## config.mk

```make
export PLATFORM = asap7
export DESIGN_NAME = costas_loop_filter
export DESIGN_NICKNAME = d
export VERILOG_FILES = /design/src/rtl/costas_loop_filter.sv
export SDC_FILE = /design/constraint.sdc
export NUM_CORES = 1
export LEC_CHECK = 0
export ABC_AREA = 1
export BUFFER_PORTS_ARGS = -buffer_cell BUFx2_ASAP7_75t_R
export CELL_PAD_IN_SITES_DETAIL_PLACEMENT = 1
export CELL_PAD_IN_SITES_GLOBAL_PLACEMENT = 1
export CORE_MARGIN = 2
export CORE_UTILIZATION = 45
export CORNER = WC
export DETAILED_ROUTE_END_ITERATION = 10
export PLACE_DENSITY_LB_ADDON = 0.1
export SLEW_MARGIN = 20
export SYNTH_ARGS = -nofsm -noshare
export SYNTH_HDL_FRONTEND = slang
export SYNTH_SLANG_ARGS = --single-unit
```

## constraint.sdc

```tcl
# times in ps, capacitances in fF
create_clock -name clk -period 1572 [get_ports clk]
set_input_delay 157.2 -clock clk [delete_from_list [all_inputs] [get_ports clk]]
set_output_delay 157.2 -clock clk [all_outputs]
set_load 1 [all_outputs]
```

## src/rtl/costas_loop_filter.sv

```systemverilog
// Costas loop phase detector and PI loop filter: sign-based I/Q error, integrate-and-dump,
// then a saturating proportional-integral filter driving the NCO phase step.
module costas_loop_filter #(
  parameter int unsigned DATA_WIDTH        = 16,
  parameter int unsigned DELTA_PHASE_WIDTH = 10,
  parameter int unsigned ACC_WIDTH         = 24,
  parameter int unsigned KP_SHIFT          = 4,
  parameter int unsigned KI_SHIFT          = 8,
  parameter int unsigned DUMP_LEN          = 4
) (
  input  logic                                clk,
  input  logic                                rst_n,
  input  logic                                valid_i,
  input  logic signed [DATA_WIDTH-1:0]        i_i,
  input  logic signed [DATA_WIDTH-1:0]        q_i,
  input  logic                                mode_i,
  input  logic                                freeze_i,
  input  logic                                clear_i,
  output logic signed [DELTA_PHASE_WIDTH-1:0] delta_phase_o,
  output logic                                valid_o,
  output logic                                sat_o
);

  localparam int unsigned EW    = DATA_WIDTH + 2;
  localparam int unsigned DumpW = EW + $clog2(DUMP_LEN);
  localparam int unsigned CntW  = (DUMP_LEN > 1) ? $clog2(DUMP_LEN) : 1;
  localparam int unsigned MaxA  = (DumpW > ACC_WIDTH) ? DumpW : ACC_WIDTH;
  localparam int unsigned MaxB  = (MaxA > DELTA_PHASE_WIDTH) ? MaxA : DELTA_PHASE_WIDTH;
  // Two guard bits so every sum below is exact before clamping.
  localparam int unsigned SumW  = MaxB + 2;

  localparam logic signed [SumW-1:0] AccMax =
      {{(SumW - ACC_WIDTH + 1){1'b0}}, {(ACC_WIDTH - 1){1'b1}}};
  localparam logic signed [SumW-1:0] AccMin = ~AccMax;
  localparam logic signed [SumW-1:0] DpMax =
      {{(SumW - DELTA_PHASE_WIDTH + 1){1'b0}}, {(DELTA_PHASE_WIDTH - 1){1'b1}}};
  localparam logic signed [SumW-1:0] DpMin = ~DpMax;
  localparam logic [CntW-1:0] CntLast = CntW'(DUMP_LEN - 1);

  // Stage 1: phase error
  logic signed [EW-1:0] i_ext, q_ext, e_bpsk, e_qpsk, e_d, e_q;
  logic                 e_valid_d, e_valid_q;

  always_comb begin
    i_ext  = {{2{i_i[DATA_WIDTH-1]}}, i_i};
    q_ext  = {{2{q_i[DATA_WIDTH-1]}}, q_i};
    e_bpsk = i_i[DATA_WIDTH-1] ? -q_ext : q_ext;
    e_qpsk = e_bpsk - (q_i[DATA_WIDTH-1] ? -i_ext : i_ext);
    e_d       = e_q;
    e_valid_d = 1'b0;
    if (clear_i) begin
      e_d = '0;
    end else if (valid_i) begin
      e_d       = mode_i ? e_qpsk : e_bpsk;
      e_valid_d = 1'b1;
    end
  end

  always_ff @(posedge clk or negedge rst_n) begin
    if (!rst_n) begin
      e_q       <= '0;
      e_valid_q <= 1'b0;
    end else begin
      e_q       <= e_d;
      e_valid_q <= e_valid_d;
    end
  end

  // Stage 2: integrate and dump
  logic signed [DumpW-1:0] acc_d, acc_q, acc_sum, dump_d, dump_q;
  logic [CntW-1:0]         cnt_d, cnt_q;
  logic                    dump_valid_d, dump_valid_q;

  always_comb begin
    acc_sum      = acc_q + {{(DumpW - EW){e_q[EW-1]}}, e_q};
    acc_d        = acc_q;
    cnt_d        = cnt_q;
    dump_d       = dump_q;
    dump_valid_d = 1'b0;
    if (clear_i) begin
      acc_d  = '0;
      cnt_d  = '0;
      dump_d = '0;
    end else if (e_valid_q) begin
      if (cnt_q == CntLast) begin
        dump_d       = acc_sum;
        dump_valid_d = 1'b1;
        acc_d        = '0;
        cnt_d        = '0;
      end else begin
        acc_d = acc_sum;
        cnt_d = cnt_q + 1'b1;
      end
    end
  end

  always_ff @(posedge clk or negedge rst_n) begin
    if (!rst_n) begin
      acc_q        <= '0;
      cnt_q        <= '0;
      dump_q       <= '0;
      dump_valid_q <= 1'b0;
    end else begin
      acc_q        <= acc_d;
      cnt_q        <= cnt_d;
      dump_q       <= dump_d;
      dump_valid_q <= dump_valid_d;
    end
  end

  // Stage 3: PI filter with saturation
  logic signed [SumW-1:0]              dump_ext, prop, ki_term, integ_ext, integ_sum, out_sum;
  logic signed [ACC_WIDTH-1:0]         integ_sat, integ_next, integ_d, integ_q;
  logic signed [DELTA_PHASE_WIDTH-1:0] delta_sat, delta_d, delta_q;
  logic                                clip, sat_d, sat_q, valid_d, valid_q;

  always_comb begin
    dump_ext  = {{(SumW - DumpW){dump_q[DumpW-1]}}, dump_q};
    prop      = dump_ext >>> KP_SHIFT;
    ki_term   = dump_ext >>> KI_SHIFT;
    integ_ext = {{(SumW - ACC_WIDTH){integ_q[ACC_WIDTH-1]}}, integ_q};
    integ_sum = integ_ext + ki_term;
    if (integ_sum > AccMax) begin
      integ_sat = AccMax[ACC_WIDTH-1:0];
    end else if (integ_sum < AccMin) begin
      integ_sat = AccMin[ACC_WIDTH-1:0];
    end else begin
      integ_sat = integ_sum[ACC_WIDTH-1:0];
    end
    integ_next = freeze_i ? integ_q : integ_sat;
    out_sum    = prop + {{(SumW - ACC_WIDTH){integ_next[ACC_WIDTH-1]}}, integ_next};
    clip       = 1'b1;
    if (out_sum > DpMax) begin
      delta_sat = DpMax[DELTA_PHASE_WIDTH-1:0];
    end else if (out_sum < DpMin) begin
      delta_sat = DpMin[DELTA_PHASE_WIDTH-1:0];
    end else begin
      delta_sat = out_sum[DELTA_PHASE_WIDTH-1:0];
      clip      = 1'b0;
    end

    integ_d = integ_q;
    delta_d = delta_q;
    sat_d   = sat_q;
    valid_d = 1'b0;
    if (clear_i) begin
      integ_d = '0;
      delta_d = '0;
      sat_d   = 1'b0;
    end else if (dump_valid_q) begin
      integ_d = integ_next;
      delta_d = delta_sat;
      sat_d   = clip;
      valid_d = 1'b1;
    end
  end

  always_ff @(posedge clk or negedge rst_n) begin
    if (!rst_n) begin
      integ_q <= '0;
      delta_q <= '0;
      sat_q   <= 1'b0;
      valid_q <= 1'b0;
    end else begin
      integ_q <= integ_d;
      delta_q <= delta_d;
      sat_q   <= sat_d;
      valid_q <= valid_d;
    end
  end

  assign delta_phase_o = delta_q;
  assign sat_o         = sat_q;
  assign valid_o       = valid_q;

endmodule

```

==> results.txt, run 1 <==
* Arrival time at the worst endpoint: 1552 ps
- Proportion of synthesized flip-flops having asynchronous set or reset: 100%
- Register bit total from synthesis: 93
- Number of sinks handled by clock tree synthesis: 93
- Distinct cells, synth: 45
* Starting DRT DRC Count: 209
* Routed wire length per instance: 2.07 um
* Number of max-capacitance violations reported: 0
- Synthesis produced 1366 cells.
* Worst slew slack as a fraction of its limit: 27.2%
- Result of the run: finished clean
- Relative area change from synthesis to final layout: 7.16%
- CTS Buf Count: 9
- The final route contains 11200 vias.
- Port-buffer cells: 49
* Hold bufs inserted after CTS: 0
- The detail route stage leaves a number of antenna-violating nets equal to 0.
* Maximum fanout count along the critical path: 16
* Most common library cell in the layout ignoring fill and taps: INVx1_ASAP7_75t_R
* Netlist area before placement: 159 um^2
* Design Power: 212 uW
- Area taken by multi-input logic gates: 105 um^2
- The finished cells cover 171 um^2.
- Core Area: 349 um^2
- Setup repair after global routing missed its margin: no
* Startpoint kind of the worst setup timing path: flop
* Clock network latency to the later pin of the worst-skew pair: 103 ps
- Measured slew at the worst slew-check pin: 233 ps
- Number of search-and-repair iterations in the first detailed-routing pass: 4
- The cell that appears most often on the critical path is OAI21x1_ASAP7_75t_R.
* Final setup viols: 0
- CTS placed an instance of BUFx4_ASAP7_75t_R at the clock tree root.
- TritonCTS built the clock tree.
* Worst min-delay path class: in2async
- For the worst setup path, the data required time is 1648 ps.
- The worst setup path is captured at a flop.
* First-pass GRT wire length: 5440 um
- The endpoint identified for the worst register-to-register timing path is delta_phase_o[0].
* Placed Area: 167 um^2
* Final HPWL DP: 2840 um
* Min Clock Period, post-route: 1476 ps
* Leakage power summed over all cells: 1.83 uW
- 50 I/O pins were placed.
- Share of synthesized area occupied by flip-flops and latches: 22.1%
* Worst Setup Path Type: reg2reg
- The final number of hold-violating endpoints is 0.
- Slowest cell on crit path: DFFASRHQNx1_ASAP7_75t_R
- Area of the die: 520 um^2
* Worst setup path startpoint: integ_q[4]
* Number of nets in the finished design: 1534
- The clock tree synthesis step divided the H-tree into 3 levels.
- Aggregate global-route resource usage: 7.87%
* Placement Rows: 69
- Slew Limit Fails: 0
- Number of warnings printed during yosys synthesis: 1
* Total negative slack: 0 ps
- The most used flip-flop cell after synthesis is DFFASRHQNx1_ASAP7_75t_R.
- Vias/cell: 6.86
* Sequential cell area: 35.3 um^2
- Post-layout utilization of the core: 48.9%
* Mapped Avg Cell Area: 0.117 um^2
* Die H: 22.8 um
* FF-to-FF path depth: 40
- Static timing analysis puts the maximum clock frequency at 678 MHz.
- In this run the power density over the cells is 1240 nW/um^2.
- Following the worst setup path forward leads to its endpoint at delta_phase_o[0].
* GRT overflow: 0
- The longest clock path from root to sink contains 2 buffers.
- Remaining DRCs: 0
- Of the cells placed in the final design, the portion with a size suffix greater than 1 is 29.0%.
- Tcrit/Tclk final: 93.9%
- The setup check on the worst reg-to-reg path leaves a slack of 96 ps.
- Die boundary width: 22.8 um
* Reg2reg start: integ_q[4]
- Worst IR Drop VDD: 0.000412 V
- Initial Utilization: 45.6%
- Diode insertion count for antenna repair: 0
- Most used cells in the layout excluding fill and tap cells: INVx1_ASAP7_75t_R, AOI21x1_ASAP7_75t_R, NOR2x1_ASAP7_75t_R
- Routability-driven placement finished with a final weighted congestion of 0.585.
- Final setup skew: 9.69 ps
- Entering global routing, the biggest net connects 51 pins.
- Total detailed-routing wirelength: 3370 um
- Filler Cells Inserted: 2551
- Via count of the first global-routing pass: 10800
* Worst path max stage delay: 124 ps
- Reg clk slew, reported paths: 50 ps
per-layer routing:
| metal | track usage, % | part of all wire [%] | vias to the layer above | wire length [um] |
|---|---|---|---|---|
| M1 | - | - | 4455 | - |
| M2 | 17.0 | 39 | 6355 | 1330 |
| M3 | 17.9 | 54 | 315 | 1830 |
| M4 | 1.52 | 5.0 | 31 | 170 |
| M5 | 1.15 | 1.1 | 0 | 38 |
| M6 | 0 | 0 | 0 | 0 |
| M7 | 0 | 0 | - | 0 |
cell usage after synthesis (all sizes together) (2+ instances only):
cell type,n,area (um^2)
XNOR2,13,2.11
OAI21,97,11.3
OA22,2,0.292
DFFASRHQN,93,35.3
AND4,3,0.306
AO221,4,0.583
AO32,54,6.30
FA,13,2.65
AND2,98,8.63
MAJ,3,0.394
AND3,9,0.802
NOR2,124,11.7
XOR2,82,13.2
OR2,17,1.49
NOR3,16,2.83
OR3,11,0.962
AO21,73,6.39
NAND2,108,10.5
NAND3,23,4.74
INV,256,11.4
AOI21,111,12.9
AO22,15,1.97
OA21,31,3.16
OAI22,5,0.729
BUF,99,7.74
through the flow:
step | setup slack (ps) | hold slack, ps | instances
6_report | 96.2 | 79.6 | 1626
4_1_cts | 33.8 | 79.2 | 1613
5_1_grt | 9.15 | 76.3 | 1626
3_5_place_dp | 42.3 | 88.1 | 1597
2_1_floorplan | 2.44 | 83.4 | 1458
3_3_place_gp | 61.7 | 87.2 | 1595
cells by family (layout without fill, tap and decap cells):
group	Yosys count	in the layout	synth area share [%]
AND/OR/NAND/NOR	410	410	26.4
AO/OA/AOI/OAI	396	396	27.9
buffers and inverters	355	385	12.1
XOR/XNOR	95	95	9.59
flip-flops	93	93	22.1
adder cells (fa/ha/maj)	16	16	1.91
other	1	93	0.0275
worst max-delay path, delay by kind of cell (launching register included):
family	cells	cell delay (ps)
buf+inv	9	293
compound gates	16	472
xor+xnor	1	70
fa+ha+maj	2	162
simple gates	12	314
flops	1	124
final cells by class:
cell class,count,area share (%)
well taps,138,2.36
clock inverters,5,0.427
tie cells,93,2.38
clock buffers,11,0.701
inverters,256,6.72
multi-input cells,917,61.4
repair buffers,113,5.33
flip-flops and latches,93,20.7
power breakdown:
part	leakage (uW)	internal [uW]	switching (uW)	total, uW
clock network	0.0288	12.4	21.3	33.7
registers	0.176	39.8	4.18	44.1
logic	1.62	54.3	78.1	134
flip-flops by register name, summed over array words and instances (netlist names):
signal	cells
acc_q	20
cnt_q	2
delta_phase_o	10
dump_q	16
dump_valid_q	1
e_q	17
e_valid_q	1
integ_q	24
sat_o	1
valid_o	1
worst min-delay path by stage:
stage / start / end
after floorplan: cnt_q[1] / cnt_q[1]
after global placement: cnt_q[1] / cnt_q[1]
after detailed placement: cnt_q[1] / cnt_q[1]
after CTS: rst_n / delta_phase_o[1]
after global routing: rst_n / delta_phase_o[1]
final: rst_n / delta_phase_o[1]
timing repair:
action / CTS / global route
endpoints found under the hold margin: 0 / 0
setup buffers: 0 / 11
setup endpoints to repair: 0 / 10
resized for setup: 0 / 3
Note: power is estimated with default switching activity, not from simulation.
==> inputs of run 2 (changes only) <==
==> constraint.sdc (replaced) <==
# times in ps, capacitances in fF
create_clock -name clk -period 1572 [get_ports clk]
set_input_delay 78.6 -clock clk [delete_from_list [all_inputs] [get_ports clk]]
set_output_delay 78.6 -clock clk [all_outputs]
set_load 1 [all_outputs]
==> run 2 against run 1 <==
  * Worst hold slack worse by 56 ps
  * Global-route usage stayed put
  * Clock-buffer cell count stayed put
  * Clock power hardly changed
  * Clock skew is 0.58 ps lower
  * Combinational power hardly changed
  * Non-clock buffer count is 1 higher
  * Cell area hardly changed
  * Worst setup slack better by 0.23 ps
  * Sequential power hardly changed
  * Total power hardly changed
  * Critical endpoint is now delta_phase_o[3]
  * Largest cell class unchanged
==> results.txt, run 2 (synthesized netlist as in run 1, its figures left out) <==
- Summed over all failing endpoints, the final setup total negative slack is 0 ps.
* Clock tree from TritonCTS: done
- In the routed design, unresolved DRC markers number 0.
* Number of levels in the clock H-tree: 3
- Final setup skew: 9.11 ps
* Number of search-and-repair iterations in the first detailed-routing pass: 3
- Biggest registers after layout: integ_q x24, acc_q x20, e_q x17
- Root buf cell: BUFx4_ASAP7_75t_R
- Across the VDD grid, the largest voltage drop is 0.000412 V.
* Placement Rows: 69
- Most flop-heavy register: integ_q
* Smallest hold slack: 23.9 ps
- The post-route netlist has 29.0% of its cells at a drive strength greater than 1.
- The most numerous cell type found on the critical path is OAI21x1_ASAP7_75t_R.
* Most common library cell in the layout ignoring fill and taps: INVx1_ASAP7_75t_R
- Routability congestion estimate from global placement: 0.585
- The final max-slew violation count came to 0.
* Port-buffer cells: 49
- Clock-pin slew was measured on the worst setup and hold paths at 49 ps.
* Data required time at the worst endpoint: 1672 ps
* Starting DRT DRC Count: 199
* Relative area change from synthesis to final layout: 7.21%
- After detailed routing, the total wire length is 3370 um.
- Worst min-delay path class: in2async
- The flow ran to the end, and the final reports show no timing, DRC or antenna violations.
- Clock network latency to the later pin of the worst-skew pair: 102 ps
* CTS Buf Count: 9
* Vias/cell: 6.84
- Number of sinks handled by clock tree synthesis: 93
* Setup repair after global routing missed its margin: no
* Worst slew slack as a fraction of its limit: 27.1%
* Startpoint kind of the worst setup timing path: flop
- In the layout the commonest cells are INVx1_ASAP7_75t_R, AOI21x1_ASAP7_75t_R, NOR2x1_ASAP7_75t_R.
* Type of element capturing the critical path: flop
* I/O pin count: 50
* First-pass GRT wire length: 5440 um
- The worst register-to-register path begins at integ_q[4].
- Post-layout utilization of the core: 48.9%
* Aggregate global-route resource usage: 7.87%
- After detailed routing, the average wire length per cell comes to 2.07 um.
* ANT nets after route: 0
- Slowest cell on crit path: DFFASRHQNx1_ASAP7_75t_R
- Worst setup path startpoint: integ_q[4]
- Summed over all layers, the global routing overflow is 0.
- Initial Utilization: 45.6%
* Measured slew at the worst slew-check pin: 233 ps
- The worst path needs 1476 ps of the cycle, external delays included.
- Tcrit/Tclk final: 93.9%
- Number of max-capacitance violations reported: 0
* Area of the die: 520 um^2
* Number of vias in the routed layout: 11100
* Arrival time at the worst endpoint: 1576 ps
- The finished cells cover 171 um^2.
* Die H: 22.8 um
- In this run the worst path has a maximum fanout of 12.
- The core region is 349 um^2.
* Placed Area: 167 um^2
- Leakage power summed over all cells: 1.83 uW
- After legalization and detailed placement, the total HPWL measured 2840 um.
* Largest net degree at the start of global routing: 51
- No sink is reached through more buffers than the 2 on the longest clock path.
- Diode insertion count for antenna repair: 0
- Total count of hold-check failures in the final report: 0
* PD cells: 1240 nW/um^2
- Die boundary width: 22.8 um
- Number of flip-flops under the largest register name: 24
- The critical path in this run is classified as reg2reg.
- For this run, the post-layout net count is 1535.
* Highest Clock Rate: 678 MHz
* Via count of the first global-routing pass: 10800
- Final setup viols: 0
- Worst path max stage delay: 124 ps
==> run 2: final timing paths <==
check | to | cells after the start | slack [ps]
max in group asynchronous | acc_q[8] | 3 | 1332
setup reg to reg | delta_phase_o[3] | 40 | 96
min in group clk | e_q[12] | 3 | 29
hold reg to reg | cnt_q[1] | 1 | 87
hold / removal | delta_phase_o[9] | 2 | 24
setup / recovery | delta_phase_o[3] | 40 | 96
==> run 2: layout make-up <==
| cell class | instances | area, um^2 |
|---|---|---|
| clock inverter | 5 | 0.729 |
| multi-input combinational | 917 | 105 |
| fill | 2550 | 178 |
| timing repair buffer | 114 | 9.17 |
| tie | 93 | 4.07 |
| sequential | 93 | 35.3 |
| tap | 138 | 4.02 |
| clock buffer | 11 | 1.20 |
| inverter | 256 | 11.5 |
==> run 2: where the power goes <==
group	total (uW)	switching [uW]	internal, uW
Clock	33.5	21.1	12.4
Sequential	44.1	4.19	39.8
Combinational	134	78.2	54.3
==> run 2: timing repair <==
item                       in CTS  in global routing
setup buffers                   0                 11
setup endpoints to repair       0                 10
hold buffers                    0                  1
resized for setup               0                  3
hold endpoints to repair        0                  6
==> run 2: per-stage QoR <==
| stage | setup WS [ps] | cells | total power (uW) |
|---|---|---|---|
| 4_1_cts | 33.8 | 1613 | 212 |
| 5_1_grt | 9.15 | 1627 | 222 |
| 6_report | 96.4 | 1627 | 212 |
| 3_3_place_gp | 61.7 | 1595 | 177 |
| 2_1_floorplan | 2.44 | 1458 | 162 |
| 3_5_place_dp | 42.3 | 1597 | 178 |
==> run 2: metal layers <==
layer	GRT usage [%]	up-vias	routed length (um)
M7	0	-	0
M1	-	4457	-
M5	1.15	0	37
M2	17.0	6351	1330
M6	0	0	0
M4	1.52	33	160
M3	17.9	295	1840
==> run 2: worst max-delay path, delay by kind of cell, from the launching register on <==
family | cells | cell delay, ps
and+or+nand+nor | 14 | 404
xor gates and xnor gates | 1 | 63
DFF | 1 | 124
adders and majority gates | 2 | 165
buffers and inverters | 8 | 247
AOI/OAI and AO/OA | 15 | 460
==> inputs of run 3 (changes only) <==
- CORE_ASPECT_RATIO: not set -> 1.1
==> run 3 against run 2 <==
  * Cell area grew 0.21%
  * Non-clock buffer count down 7
  * Utilization increased by 0.33 points
  * Fmax down 0.63%
  * Largest cell class unchanged
  * Critical endpoint is now sat_o
  * Critical path depth fell by 5
  * Critical path type unchanged
==> results.txt, run 3 (synthesized netlist as in run 1, its figures left out) <==
* Number of vias in the routed layout: 10900
* Startpoint kind of the worst setup timing path: flop
* Share of layout cells above drive strength 1: 28.7%
- In this run the vertical extent of the chip is 23.7 um.
- Type of element capturing the critical path: flop
- Leakage power summed over all cells: 1.81 uW
- Setup repair after global routing missed its margin: no
- Prior to clock tree synthesis, the placed netlist has a worst setup slack of -10.4 ps.
* I/O pin count: 50
- The clock reaches the later pin of the worst-skew pair after 105 ps.
- The detailed router finished its first iteration with 154 violations.
- The run finished with clean final reports.
* Number of nets in the finished design: 1529
- Cells fill 49.2% of the core in the end.
- Filler Cells Inserted: 2492
- The register with the most flip-flops in the layout has 24 of them.
* Port-buffer cells: 49
* Initial Utilization: 45.8%
* Measured slew at the worst slew-check pin: 223 ps
* Total detailed-routing wirelength: 3360 um
* Number of max-capacitance violations reported: 0
* Aggregate global-route resource usage: 7.98%
* Final HPWL DP: 2820 um
- Across the routed clock network, the largest skew measured is 9.89 ps.
- In this run the worst setup path terminates at sat_o.
* Maximum clock insertion buffer count: 2
- For the worst flop-to-flop path, the logic depth is 35.
- Arrival time at the worst endpoint: 1564 ps
- In this run, CTS created clock tree buffers numbering 9.
* Worst min-delay path class: in2async
* Diode insertion count for antenna repair: 0
- Reg2reg end: sat_o
- Routed wire length per instance: 2.07 um
- GRT overflow: 0
* Data required time at the worst endpoint: 1651 ps
- Measured against its own limit, the worst slew margin works out to 30.5%.
* Maximum fanout count along the critical path: 14
* Remaining DRCs: 0
- ANT nets after route: 0
* Most flop-heavy register: integ_q
- The tree is rooted in a BUFx4_ASAP7_75t_R.
* Number of levels in the clock H-tree: 3
- Across all setup checks in the final design, the least slack found is 87.0 ps.
- Biggest registers after layout: integ_q x24, acc_q x20, e_q x17
* Final setup viols: 0
- Largest net degree at the start of global routing: 55
- PD cells: 1250 nW/um^2
- Most used cells in the layout excluding fill and tap cells: INVx1_ASAP7_75t_R, AOI21x1_ASAP7_75t_R, NOR2x1_ASAP7_75t_R
- The die covers 520 um^2.
* Die boundary width: 21.9 um
* Placement Rows: 72
- Counting I/O delays and the setup requirement, the final critical path takes 1485 ps.
- The library cell used most frequently in the layout, excluding fill and tap cells, is INVx1_ASAP7_75t_R.
* Worst path max stage delay: 127 ps
* Slowest cell on crit path: DFFASRHQNx1_ASAP7_75t_R
* Worst setup slack for register-to-register paths: 87 ps
- Clock tree from TritonCTS: done
* Routability congestion estimate from global placement: 0.570
* Slew Limit Fails: 0
* Worst setup path startpoint: integ_q[5]
- Number of search-and-repair iterations in the first detailed-routing pass: 4
* Reg clk slew, reported paths: 51 ps
- The first global-routing pass estimated 5420 um of wire.
- From synthesis to final layout, the design area changed by 7.43%.
- Number of sinks handled by clock tree synthesis: 93
- Highest Clock Rate: 673 MHz
* Tcrit/Tclk final: 94.5%
- IR analysis of the VDD net gives a maximum drop of 0.000404 V.
- Total count of hold-check failures in the final report: 0
- In this design, the critical path's most frequently occurring cell is AOI21x1_ASAP7_75t_R.
* Reg2reg start: integ_q[5]
- The region available for standard cell placement spans 347 um^2.
- Vias/cell: 6.69
* Worst Setup Path Type: reg2reg
- The via count of the first global-routing pass was 10700.
[run 3: cell count changes in the layout (fill, tap and decap cells not counted), moves of 2 or more]
cell | previous run | this run
BUFx2_ASAP7_75t_R | 99 | 90
BUFx10_ASAP7_75t_R | 4 | 2
BUFx3_ASAP7_75t_R | 6 | 4
BUFx5_ASAP7_75t_R | 0 | 2
BUFx6f_ASAP7_75t_R | 3 | 5
[run 3: how the worst min path moves through the flow]
stage | startpoint | endpoint | slack [ps] | depth (start not counted)
finish | rst_n | valid_o | 11 | 2
detailed placement | cnt_q[1] | cnt_q[1] | 88 | 1
global route | rst_n | valid_o | 4 | 2
CTS | rst_n | valid_o | 8 | 2
global placement | cnt_q[1] | cnt_q[1] | 87 | 1
floorplan | rst_n | acc_q[0] | 50 | 0
[run 3: routing by layer]
layer  part of all wire [%]  routed length (um)  global-route usage, %
M7                        0                   0                      0
M6                        0                   0                      0
M5                      1.1                  38                   1.28
M4                      4.6                 153                   1.45
M3                       56                1890                   18.8
M2                       38                1280                   16.6
[run 3: area by class of cell]
class / count / area, um^2 / area share [%]
Timing Repair Buffer: 107 / 8.73 / 5.11
Sequential cell: 93 / 35.3 / 20.6
Tap cell: 144 / 4.20 / 2.45
Tie cell: 93 / 4.07 / 2.38
Clock inverter: 7 / 1.40 / 0.818
Clock buffer: 9 / 0.919 / 0.537
Multi-Input combinational cell: 918 / 105 / 61.4
Inverter: 256 / 11.5 / 6.70
[run 3: power by group]
part / switching [uW] / internal, uW
logic: 78.5 / 54.7
registers: 4.20 / 39.8
clock network: 23.1 / 10.9
total: 106 / 105
[run 3: metrics by stage]
stage	hold WS, ps	std cells	setup TNS, ps	total power, uW	instance area, um^2
after floorplan	50.4	1458	0	162	163
after global placement	86.7	1590	0	176	166
after detailed placement	88.3	1592	-67.1	178	167
after CTS	7.80	1611	0	212	169
after global routing	4.28	1627	0	224	171
final	10.9	1627	0	213	171
[run 3: timing repair]
item,4_1_cts,5_1_grt
hold buffers,1,0
setup buffers,2,13
pin swaps,1,7
endpoints found under the setup margin,10,10
gates resized for setup,1,9
endpoints found under the hold margin,12,0
cloned,0,1
[run 3: critical path, delay by kind of cell (launching register included)]
| family | cells | cell delay [ps] |
|---|---|---|
| AOI/OAI and AO/OA | 14 | 477 |
| xor gates and xnor gates | 2 | 140 |
| adders and majority gates | 2 | 147 |
| buffers and inverters | 6 | 220 |
| DFF | 1 | 127 |
| and+or+nand+nor | 11 | 336 |
